## config.mk

```make
export PLATFORM = asap7
export DESIGN_NAME = debug_bus_master_flat
export DESIGN_NICKNAME = d
export VERILOG_FILES = /design/src/rtl/debug_bus_if.sv /design/src/rtl/debug_bus_master.sv /design/src/flat_wrapper.sv
export SDC_FILE = /design/constraint.sdc
export NUM_CORES = 1
export LEC_CHECK = 0
export BUFFER_PORTS_ARGS = -buffer_cell BUFx2_ASAP7_75t_R
export CAP_MARGIN = 20
export CORE_MARGIN = 0.75
export CORE_UTILIZATION = 50
export CORNER = TC
export CTS_CLUSTER_SIZE = 12
export DETAILED_ROUTE_END_ITERATION = 8
export PLACE_DENSITY = 0.87
export SLEW_MARGIN = 0
export SYNTH_ARGS = -nofsm -noshare
export SYNTH_HDL_FRONTEND = slang
export SYNTH_SLANG_ARGS = --single-unit
```

## constraint.sdc

```tcl
# times in ps, capacitances in fF
create_clock -name clk -period 690 [get_ports clk]
set_input_delay 138 -clock clk [delete_from_list [all_inputs] [get_ports clk]]
set_output_delay 138 -clock clk [all_outputs]
set_load 1 [all_outputs]
```

## src/rtl/debug_bus_if.sv

```systemverilog
// Host link channel bundle for the debug bus master.
//   cmd_*  : host -> master command channel (valid/ready)
//   rsp_*  : master -> host response channel (valid/ready)
// Modports:
//   slave  : the debug bus master (accepts commands, produces responses)
//   master : the host-side link (issues commands, consumes responses)
interface debug_bus_if #(
  parameter int LEN_W = 8
);
  logic             cmd_valid;
  logic             cmd_ready;
  logic [1:0]       cmd_op;
  logic [31:0]      cmd_addr;
  logic [LEN_W-1:0] cmd_len;
  logic             rsp_valid;
  logic             rsp_ready;
  logic [31:0]      rsp_data;
  logic [31:0]      rsp_addr;
  logic             rsp_last;

  modport slave (
    input  cmd_valid, cmd_op, cmd_addr, cmd_len, rsp_ready,
    output cmd_ready, rsp_valid, rsp_data, rsp_addr, rsp_last
  );

  modport master (
    output cmd_valid, cmd_op, cmd_addr, cmd_len, rsp_ready,
    input  cmd_ready, rsp_valid, rsp_data, rsp_addr, rsp_last
  );
endinterface

```

## src/rtl/debug_bus_master.sv

```systemverilog
// Debug bus master in front of the CPU debug read-out mux.
// Takes host commands (read single / read burst / step / run toggle), drives
// chk_addr, samples chk_data or chk_pc after SETTLE cycles and returns one
// response per word. Also owns CPU run control (free-run + single-step pulse).
// Ports:
//   clk, rst  : clock, synchronous active-high reset
//   bus       : debug_bus_if.slave (cmd_* in, rsp_* out)
//   chk_addr  : registered debug address to the read-out mux
//   chk_data  : read-out mux data
//   chk_pc    : write-back PC from the read-out mux
//   cpu_run   : CPU enable = free_run | step_pulse
module debug_bus_master #(
  parameter int SETTLE = 1,   // 1..15
  parameter int LEN_W  = 8
) (
  input  logic        clk,
  input  logic        rst,
  debug_bus_if.slave  bus,
  output logic [31:0] chk_addr,
  input  logic [31:0] chk_data,
  input  logic [31:0] chk_pc,
  output logic        cpu_run
);
  typedef enum logic [1:0] {IDLE, WAIT, SEND, STEP} state_t;

  state_t           state, state_d;
  logic [31:0]      addr_q, addr_d;
  logic [LEN_W-1:0] rem_q, rem_d;
  logic [3:0]       cnt_q, cnt_d;
  logic             free_run_q, free_run_d;
  logic             step_pulse_q, step_pulse_d;
  logic             rsp_valid_q, rsp_valid_d;
  logic [31:0]      rsp_data_q, rsp_data_d;
  logic [31:0]      rsp_addr_q, rsp_addr_d;
  logic             rsp_last_q, rsp_last_d;

  assign bus.cmd_ready = (state == IDLE);
  assign bus.rsp_valid = rsp_valid_q;
  assign bus.rsp_data  = rsp_data_q;
  assign bus.rsp_addr  = rsp_addr_q;
  assign bus.rsp_last  = rsp_last_q;
  assign chk_addr      = addr_q;
  assign cpu_run       = free_run_q | step_pulse_q;

  always_ff @(posedge clk) begin
    if (rst) begin
      state        <= IDLE;
      addr_q       <= '0;
      rem_q        <= '0;
      cnt_q        <= '0;
      free_run_q   <= 1'b0;
      step_pulse_q <= 1'b0;
      rsp_valid_q  <= 1'b0;
      rsp_data_q   <= '0;
      rsp_addr_q   <= '0;
      rsp_last_q   <= 1'b0;
    end else begin
      state        <= state_d;
      addr_q       <= addr_d;
      rem_q        <= rem_d;
      cnt_q        <= cnt_d;
      free_run_q   <= free_run_d;
      step_pulse_q <= step_pulse_d;
      rsp_valid_q  <= rsp_valid_d;
      rsp_data_q   <= rsp_data_d;
      rsp_addr_q   <= rsp_addr_d;
      rsp_last_q   <= rsp_last_d;
    end
  end

  always_comb begin
    state_d      = state;
    addr_d       = addr_q;
    rem_d        = rem_q;
    cnt_d        = cnt_q;
    free_run_d   = free_run_q;
    step_pulse_d = 1'b0;          // step pulse lasts exactly one cycle
    rsp_valid_d  = rsp_valid_q;
    rsp_data_d   = rsp_data_q;
    rsp_addr_d   = rsp_addr_q;
    rsp_last_d   = rsp_last_q;

    unique case (state)
      IDLE: begin
        if (bus.cmd_valid) begin
          unique case (bus.cmd_op)
            2'b00, 2'b01: begin
              addr_d  = bus.cmd_addr;
              cnt_d   = 4'(SETTLE - 1);
              state_d = WAIT;
              if (bus.cmd_op == 2'b00 || bus.cmd_len == '0) rem_d = LEN_W'(1);
              else                                          rem_d = bus.cmd_len;
            end
            2'b10: begin
              // Full SETTLE count here: the pulse cycle itself precedes the wait.
              step_pulse_d = 1'b1;
              cnt_d        = 4'(SETTLE);
              state_d      = STEP;
            end
            default: begin
              free_run_d  = ~free_run_q;
              rsp_data_d  = {31'b0, ~free_run_q};
              rsp_addr_d  = '0;
              rsp_last_d  = 1'b1;
              rsp_valid_d = 1'b1;
              state_d     = SEND;
            end
          endcase
        end
      end
      WAIT: begin
        if (cnt_q != '0) cnt_d = cnt_q - 4'd1;
        else begin
          rsp_data_d  = chk_data;
          rsp_addr_d  = addr_q;
          rsp_last_d  = (rem_q == LEN_W'(1));
          rsp_valid_d = 1'b1;
          state_d     = SEND;
        end
      end
      STEP: begin
        if (cnt_q != '0) cnt_d = cnt_q - 4'd1;
        else begin
          rsp_data_d  = chk_pc;
          rsp_addr_d  = '0;
          rsp_last_d  = 1'b1;
          rsp_valid_d = 1'b1;
          state_d     = SEND;
        end
      end
      SEND: begin
        if (bus.rsp_ready) begin
          rsp_valid_d = 1'b0;
          // Every read leaves remaining at 1 when it finishes, so remaining > 1
          // in SEND can only mean a burst read still has words to fetch.
          if (rem_q > LEN_W'(1)) begin
            rem_d   = rem_q - LEN_W'(1);
            addr_d  = addr_q + 32'd1;
            cnt_d   = 4'(SETTLE - 1);
            state_d = WAIT;
          end else begin
            state_d = IDLE;
          end
        end
      end
      default: state_d = IDLE;
    endcase
  end
endmodule

```

## src/flat_wrapper.sv

```systemverilog
// flat-port wrapper written by rule: the top's interface ports become plain ports
module debug_bus_master_flat 
#(
  parameter int SETTLE = 1,           
  parameter int LEN_W  = 8
)
  (clk, rst, chk_addr, chk_data, chk_pc, cpu_run, bus_cmd_valid, bus_cmd_op, bus_cmd_addr, bus_cmd_len, bus_rsp_ready, bus_cmd_ready, bus_rsp_valid, bus_rsp_data, bus_rsp_addr, bus_rsp_last);
  debug_bus_if #(.LEN_W(LEN_W)) bus_i ();
  input  logic clk;
  input  logic rst;
  output logic [31:0] chk_addr;
  input  logic [31:0] chk_data;
  input  logic [31:0] chk_pc;
  output logic cpu_run;
  input wire logic [$bits(bus_i.cmd_valid)-1:0] bus_cmd_valid;
  input wire logic [$bits(bus_i.cmd_op)-1:0] bus_cmd_op;
  input wire logic [$bits(bus_i.cmd_addr)-1:0] bus_cmd_addr;
  input wire logic [$bits(bus_i.cmd_len)-1:0] bus_cmd_len;
  input wire logic [$bits(bus_i.rsp_ready)-1:0] bus_rsp_ready;
  output wire logic [$bits(bus_i.cmd_ready)-1:0] bus_cmd_ready;
  output wire logic [$bits(bus_i.rsp_valid)-1:0] bus_rsp_valid;
  output wire logic [$bits(bus_i.rsp_data)-1:0] bus_rsp_data;
  output wire logic [$bits(bus_i.rsp_addr)-1:0] bus_rsp_addr;
  output wire logic [$bits(bus_i.rsp_last)-1:0] bus_rsp_last;
  assign bus_i.cmd_valid = bus_cmd_valid;
  assign bus_i.cmd_op = bus_cmd_op;
  assign bus_i.cmd_addr = bus_cmd_addr;
  assign bus_i.cmd_len = bus_cmd_len;
  assign bus_i.rsp_ready = bus_rsp_ready;
  assign bus_cmd_ready = bus_i.cmd_ready;
  assign bus_rsp_valid = bus_i.rsp_valid;
  assign bus_rsp_data = bus_i.rsp_data;
  assign bus_rsp_addr = bus_i.rsp_addr;
  assign bus_rsp_last = bus_i.rsp_last;
  debug_bus_master #(.SETTLE(SETTLE), .LEN_W(LEN_W)) u_core (.clk(clk), .rst(rst), .bus(bus_i), .chk_addr(chk_addr), .chk_data(chk_data), .chk_pc(chk_pc), .cpu_run(cpu_run));
endmodule
```

==> results of run 1 <==
## power groups by stage
| stage | combinational [W] | clock (W) | sequential, W |
|---|---|---|---|
| global placement | 0.000175 | 0 | 0.000246 |
| floorplan | 0.000150 | 0 | 0.000240 |
| detailed placement | 0.000177 | 0 | 0.000246 |
| finish | 0.000178 | 0.000211 | 0.000241 |
| global route | 0.000186 | 0.000218 | 0.000242 |
| CTS | 0.000177 | 0.000211 | 0.000241 |
## metrics by stage
stage | worst slack, ps | utilization | power (W) | instances
6_report | 239 | 0.607 | 0.000630 | 1136
5_1_grt | 220 | 0.607 | 0.000646 | 1136
4_1_cts | 232 | 0.607 | 0.000629 | 1136
3_5_place_dp | 210 | 0.583 | 0.000423 | 1106
3_3_place_gp | 213 | 0.583 | 0.000421 | 1106
2_1_floorplan | 334 | - | 0.000390 | 852
## area by class of cell
class / instances / area [um^2]
multi-input cells: 557 / 54.5
clock inverters: 3 / 0.219
clock buffers: 27 / 4.53
inverters: 115 / 5.04
repair buffers: 218 / 16.0
fillers: 1053 / 75.3
well taps: 102 / 2.97
flip-flops and latches: 114 / 33.2
## cell families (layout without fill, tap and decap cells)
kind of cell,after synthesis,count (layout),share of synthesized area
DFF,114,114,0.340
and+or+nand+nor,312,312,0.291
buffers and inverters,181,363,0.102
AOI/OAI and AO/OA,243,243,0.263
xor gates and xnor gates,2,2,0.00328
## flip-flops by register name, indices dropped and copies added, names as in the netlist
register and count:
u_core.state 2, u_core.bus.rsp_valid 1, u_core.chk_addr 32, u_core.cnt_q 4
u_core.bus.rsp_addr 32, u_core.rem_q 8, u_core.bus.rsp_data 32, u_core.free_run_q 1
u_core.bus.rsp_last 1, u_core.step_pulse_q 1
## layout by cell type (no fill, tap or decap), types with 23 or more instances in the layout
master,synthesis,final
AND2x2,78,78
INVx1,115,114
OR4x1,23,23
OA21x2,86,86
DFFHQNx1,114,114
BUFx2,64,213
OR3x1,60,60
NAND2x1,32,32
AO21x1,77,76
NOR2x1,43,43
AND3x1,44,44
## path summary, 6_finish.rpt
check | startpoint | endpoint | cells after the start | slack, ps
setup / recovery | u_core.state[0]$_SDFFE_PP0P_ | u_core.chk_addr[29]$_SDFFE_PP0P_ | 6 | 239
hold / removal | u_core.cnt_q[3]$_SDFFE_PP0P_ | u_core.cnt_q[3]$_SDFFE_PP0P_ | 1 | 55
hold reg to reg | u_core.cnt_q[3]$_SDFFE_PP0P_ | u_core.cnt_q[3]$_SDFFE_PP0P_ | 1 | 55
setup reg to reg | u_core.state[0]$_SDFFE_PP0P_ | u_core.chk_addr[29]$_SDFFE_PP0P_ | 6 | 239
## worst max-delay path, stage by stage (launching register included)
cell	delay [ps]
DFFHQNx1	118
AND2x2	37
AO32x1	54
OAI21x1	80
BUFx3	64
OR5x1	55
NAND3x1	20
## Yosys cell counts (2+ instances only)
cell / instances
OA21x2: 86
OA211x2: 16
AO22x1: 3
NAND2x1: 32
AOI221x1: 2
AO221x1: 6
OR4x2: 4
OAI21x1: 13
OR3x1: 60
AO21x1: 77
OR4x1: 23
OR5x1: 5
NOR2x1: 43
NOR3x1: 4
AND2x2: 78
AND3x1: 44
BUFx2: 64
INVx1: 115
AO32x1: 12
AOI21x1: 21
AND4x1: 7
AOI211x1: 4
XNOR2x2: 2
OR2x2: 8
AND5x1: 3
DFFHQNx1: 114
## per-layer routing
layer / wire [um] / part of all wire / GRT usage
M2: 884 / 0.39 / 0.275
M3: 1050 / 0.46 / 0.217
M4: 247 / 0.11 / 0.0368
M5: 116 / 0.051 / 0.0404
M6: 0 / 0 / 0
M7: 0 / 0 / 0
==> impl_metrics.yaml, run 1 <==
status:
  status: "finished, final reports clean"
logic_synthesis:
  synth-main-ff-cell: "DFFHQNx1"
  synth_top_area_share: 0.340
  yosysWarnings: 1
  ys_async_sr_fraction: 0
  synth_nets: 962
  synth_area_leader_cell: "DFFHQNx1"
  syn_inst: 852
  ys_seq_area_frac: 0.340
  syn_area_um2: 97.7
  synth_cell_types: 32
  syn_area_per_cell_um2: 0.115
  synth-seq-cells: 114
  synth_area_leaders: "DFFHQNx1 34%, OA21x2 9.0%, AND2x2 7.0%, AO21x1 6.9%, OR3x1 5.4%"
setup_path:
  required_ps: 757
  cp.arrival_ps: 519
  crit_fanout: 22
  critPathKind: "reg2reg"
  start_kind: "register"
  cp-end-kind: "register"
clock_tree:
  cts_tree: "built"
  insertion_delay_ps: 84
  cts_buffers: 17
  htree_levels: 4
  post-cts-setup-buffers: 0
  cts_root_buf: "BUFx4"
  clk_pin_slew_ps: 14
  post_cts_resized: 0
  clk_path_buf_depth: 2
  cts.sinks: 114
  ctsHoldBuffers: 0
layout:
  layout-drive-gt1-share: 0.431
  syn2layout_area_growth_pct: 19.3
  final_area_um2: 117
  final_nets: 1133
  diodes: 0
routing:
  firstDrtPassIters: 4
  antenna_left: 0
  via_count: 8200
  routedWlPerCell_um: 2.02
  detail_route.wirelength_mm: 2.29
  viasPerCell: 7.22
  remaining_drc_errors: 0
  drt_first_iter_violations: 254
sta:
  fmax_mhz: 2220
  finalSetupViolCount: 0
  hold_ws_ps: 55.2
  post-route-period-util: 0.654
  finalMaxSlewViolations: 0
  worst_pin_slew_ps: 249
  tns_ps: 0
  hold_viol: 0
  finClkSkew_ps: 6.82
  slew_headroom: 0.223
  rsz0062_at_grt: "false"
  period_minus_slack_ps: 451
pwr:
  p_int_w: 0.000431
  p_leak_nw: 111
  ir_drop_mv: 1.92
  pwr-share-seq: 0.383
  switching_share: 0.315
  pwr-share-clk: 0.335
  combPwrFrac: 0.282
  p_sw_w: 0.000198
  powerDensity_nw_per_um2: 5400
global_route:
  grt_usage: 0.116
  gr-total-overflow: 0
  grt_pass1_wl_mm: 3.68
  grt_start_max_net_pins: 66
  grt_pass1_vias: 7676
min_path:
  min_path_type: "reg2reg"
placed_design:
  place.detailed.hpwl_mm: 1.62
  post_dp_cell_area_um2: 112
  portBuffers: 209
  gp_congestion: 0.569
floorplanning:
  rows: 51
  core-area_um2: 192
  fp.dieH_um: 15.5
  die_x_um: 15.5
  start_util: 0.509
  die_area_um2: 239
  num_io_pins: 210
flow_run:
  maxCapViolations: 0
Note: power is estimated with default switching activity, not from simulation.
==> run 2, diff against run 1 <==
Clock period 690 ps to 461 ps, I/O delays scaled along.
==> impl_metrics.yaml, run 2 (same netlist as run 1, synthesis figures left out) <==
placed_design:
  portBuffers: 209
  gp_congestion: 0.591
  place.detailed.hpwl_mm: 1.65
  post_dp_cell_area_um2: 112
sta:
  rsz0062_at_grt: "false"
  finalMaxSlewViolations: 0
  period_minus_slack_ps: 396
  post-route-period-util: 0.859
  tns_ps: 0
  finClkSkew_ps: 4.82
  slew_headroom: 0.520
  hold_ws_ps: 32.9
  hold_viol: 0
  finalSetupViolCount: 0
  worst_pin_slew_ps: 153
  fmax_mhz: 2530
routing:
  antenna_left: 0
  routedWlPerCell_um: 2.01
  via_count: 8191
  detail_route.wirelength_mm: 2.29
  drt_first_iter_violations: 194
  remaining_drc_errors: 0
  firstDrtPassIters: 4
  viasPerCell: 7.17
status:
  status: "finished, final reports clean"
layout:
  fin_util: 0.616
  diodes: 0
  layout-drive-gt1-share: 0.435
  final_common_cell: "BUFx2"
  final_area_um2: 118
  mostFrequentLayoutCells: "211 x BUFx2, 114 x INVx1, 114 x DFFHQNx1"
  final_nets: 1138
  syn2layout_area_growth_pct: 21.1
clock_tree:
  clk_pin_slew_ps: 13
  htree_levels: 4
  cts_tree: "built"
  clk_path_buf_depth: 2
  cts_root_buf: "BUFx4"
  insertion_delay_ps: 83
  post_cts_resized: 0
  cts_buffers: 17
  cts.sinks: 114
  post-cts-setup-buffers: 0
  ctsHoldBuffers: 0
flow_run:
  maxCapViolations: 0
floorplanning:
  fp.dieH_um: 15.5
  num_io_pins: 210
  rows: 51
  start_util: 0.509
  core-area_um2: 192
  die_x_um: 15.5
  die_area_um2: 239
setup_path:
  critPathKind: "reg2reg"
  required_ps: 523
  cp.arrival_ps: 458
  cp-end-kind: "register"
  start_kind: "register"
  crit_fanout: 34
min_path:
  min_path_type: "in2reg"
global_route:
  grt_pass1_vias: 7709
  grt_usage: 0.116
  grt_pass1_wl_mm: 3.64
  grt_start_max_net_pins: 61
  gr-total-overflow: 0
pwr:
  power_w: 0.00101
  powerDensity_nw_per_um2: 8520
  p_leak_nw: 114
  ir_drop_mv: 2.59
## run 2: metal layers
metal / share of wire / GRT usage / vias up / wire, um
M1: - / - / 3248 / -
M2: 0.37 / 0.269 / 4175 / 852
M3: 0.46 / 0.215 / 606 / 1050
M4: 0.11 / 0.0389 / 162 / 261
M5: 0.055 / 0.0452 / 0 / 126
M6: 0 / 0 / 0 / 0
M7: 0 / 0 / - / 0
## run 2: path summary, 6_finish.rpt
kind,from,endpoint,slack (ps),depth (start not counted)
setup / recovery,u_core.state[1]$_SDFFE_PP0P_,u_core.chk_addr[22]$_SDFFE_PP0P_,65,5
hold / removal,bus_cmd_valid,u_core.step_pulse_q$_SDFF_PP0_,33,2
setup reg to reg,u_core.state[1]$_SDFFE_PP0P_,u_core.chk_addr[22]$_SDFFE_PP0P_,65,5
hold reg to reg,u_core.cnt_q[3]$_SDFFE_PP0P_,u_core.cnt_q[3]$_SDFFE_PP0P_,55,1
## run 2: critical path, stage by stage (launching register included)
cell and delay [ps]:
DFFHQNx1 86, INVx1 50, AO32x1 68, OA21x2 72, OA211x2 73, AOI211x1 16
## run 2: area by class of cell
type | count | area, um^2
inverters | 115 | 5.04
flip-flops and latches | 114 | 33.2
clock buffers | 29 | 5.67
well taps | 102 | 2.97
clock inverters | 3 | 0.248
repair buffers | 223 | 16.6
multi-input cells | 557 | 54.5
fillers | 1050 | 73.6
## run 2: power breakdown
part	total (W)	leakage, nW	switching [W]	internal [W]
Sequential	0.000359	25.2	0.0000281	0.000331
Combinational	0.000269	80.6	0.000148	0.000121
Clock	0.000379	8.65	0.000126	0.000253
## run 2: per-stage QoR
| stage | worst slack [ps] | cells |
|---|---|---|
| floorplan | 150 | 852 |
| global placement | 77.9 | 1111 |
| detailed placement | 72.8 | 1111 |
| CTS | 72.0 | 1143 |
| global route | 45.9 | 1143 |
| finish | 65.1 | 1143 |
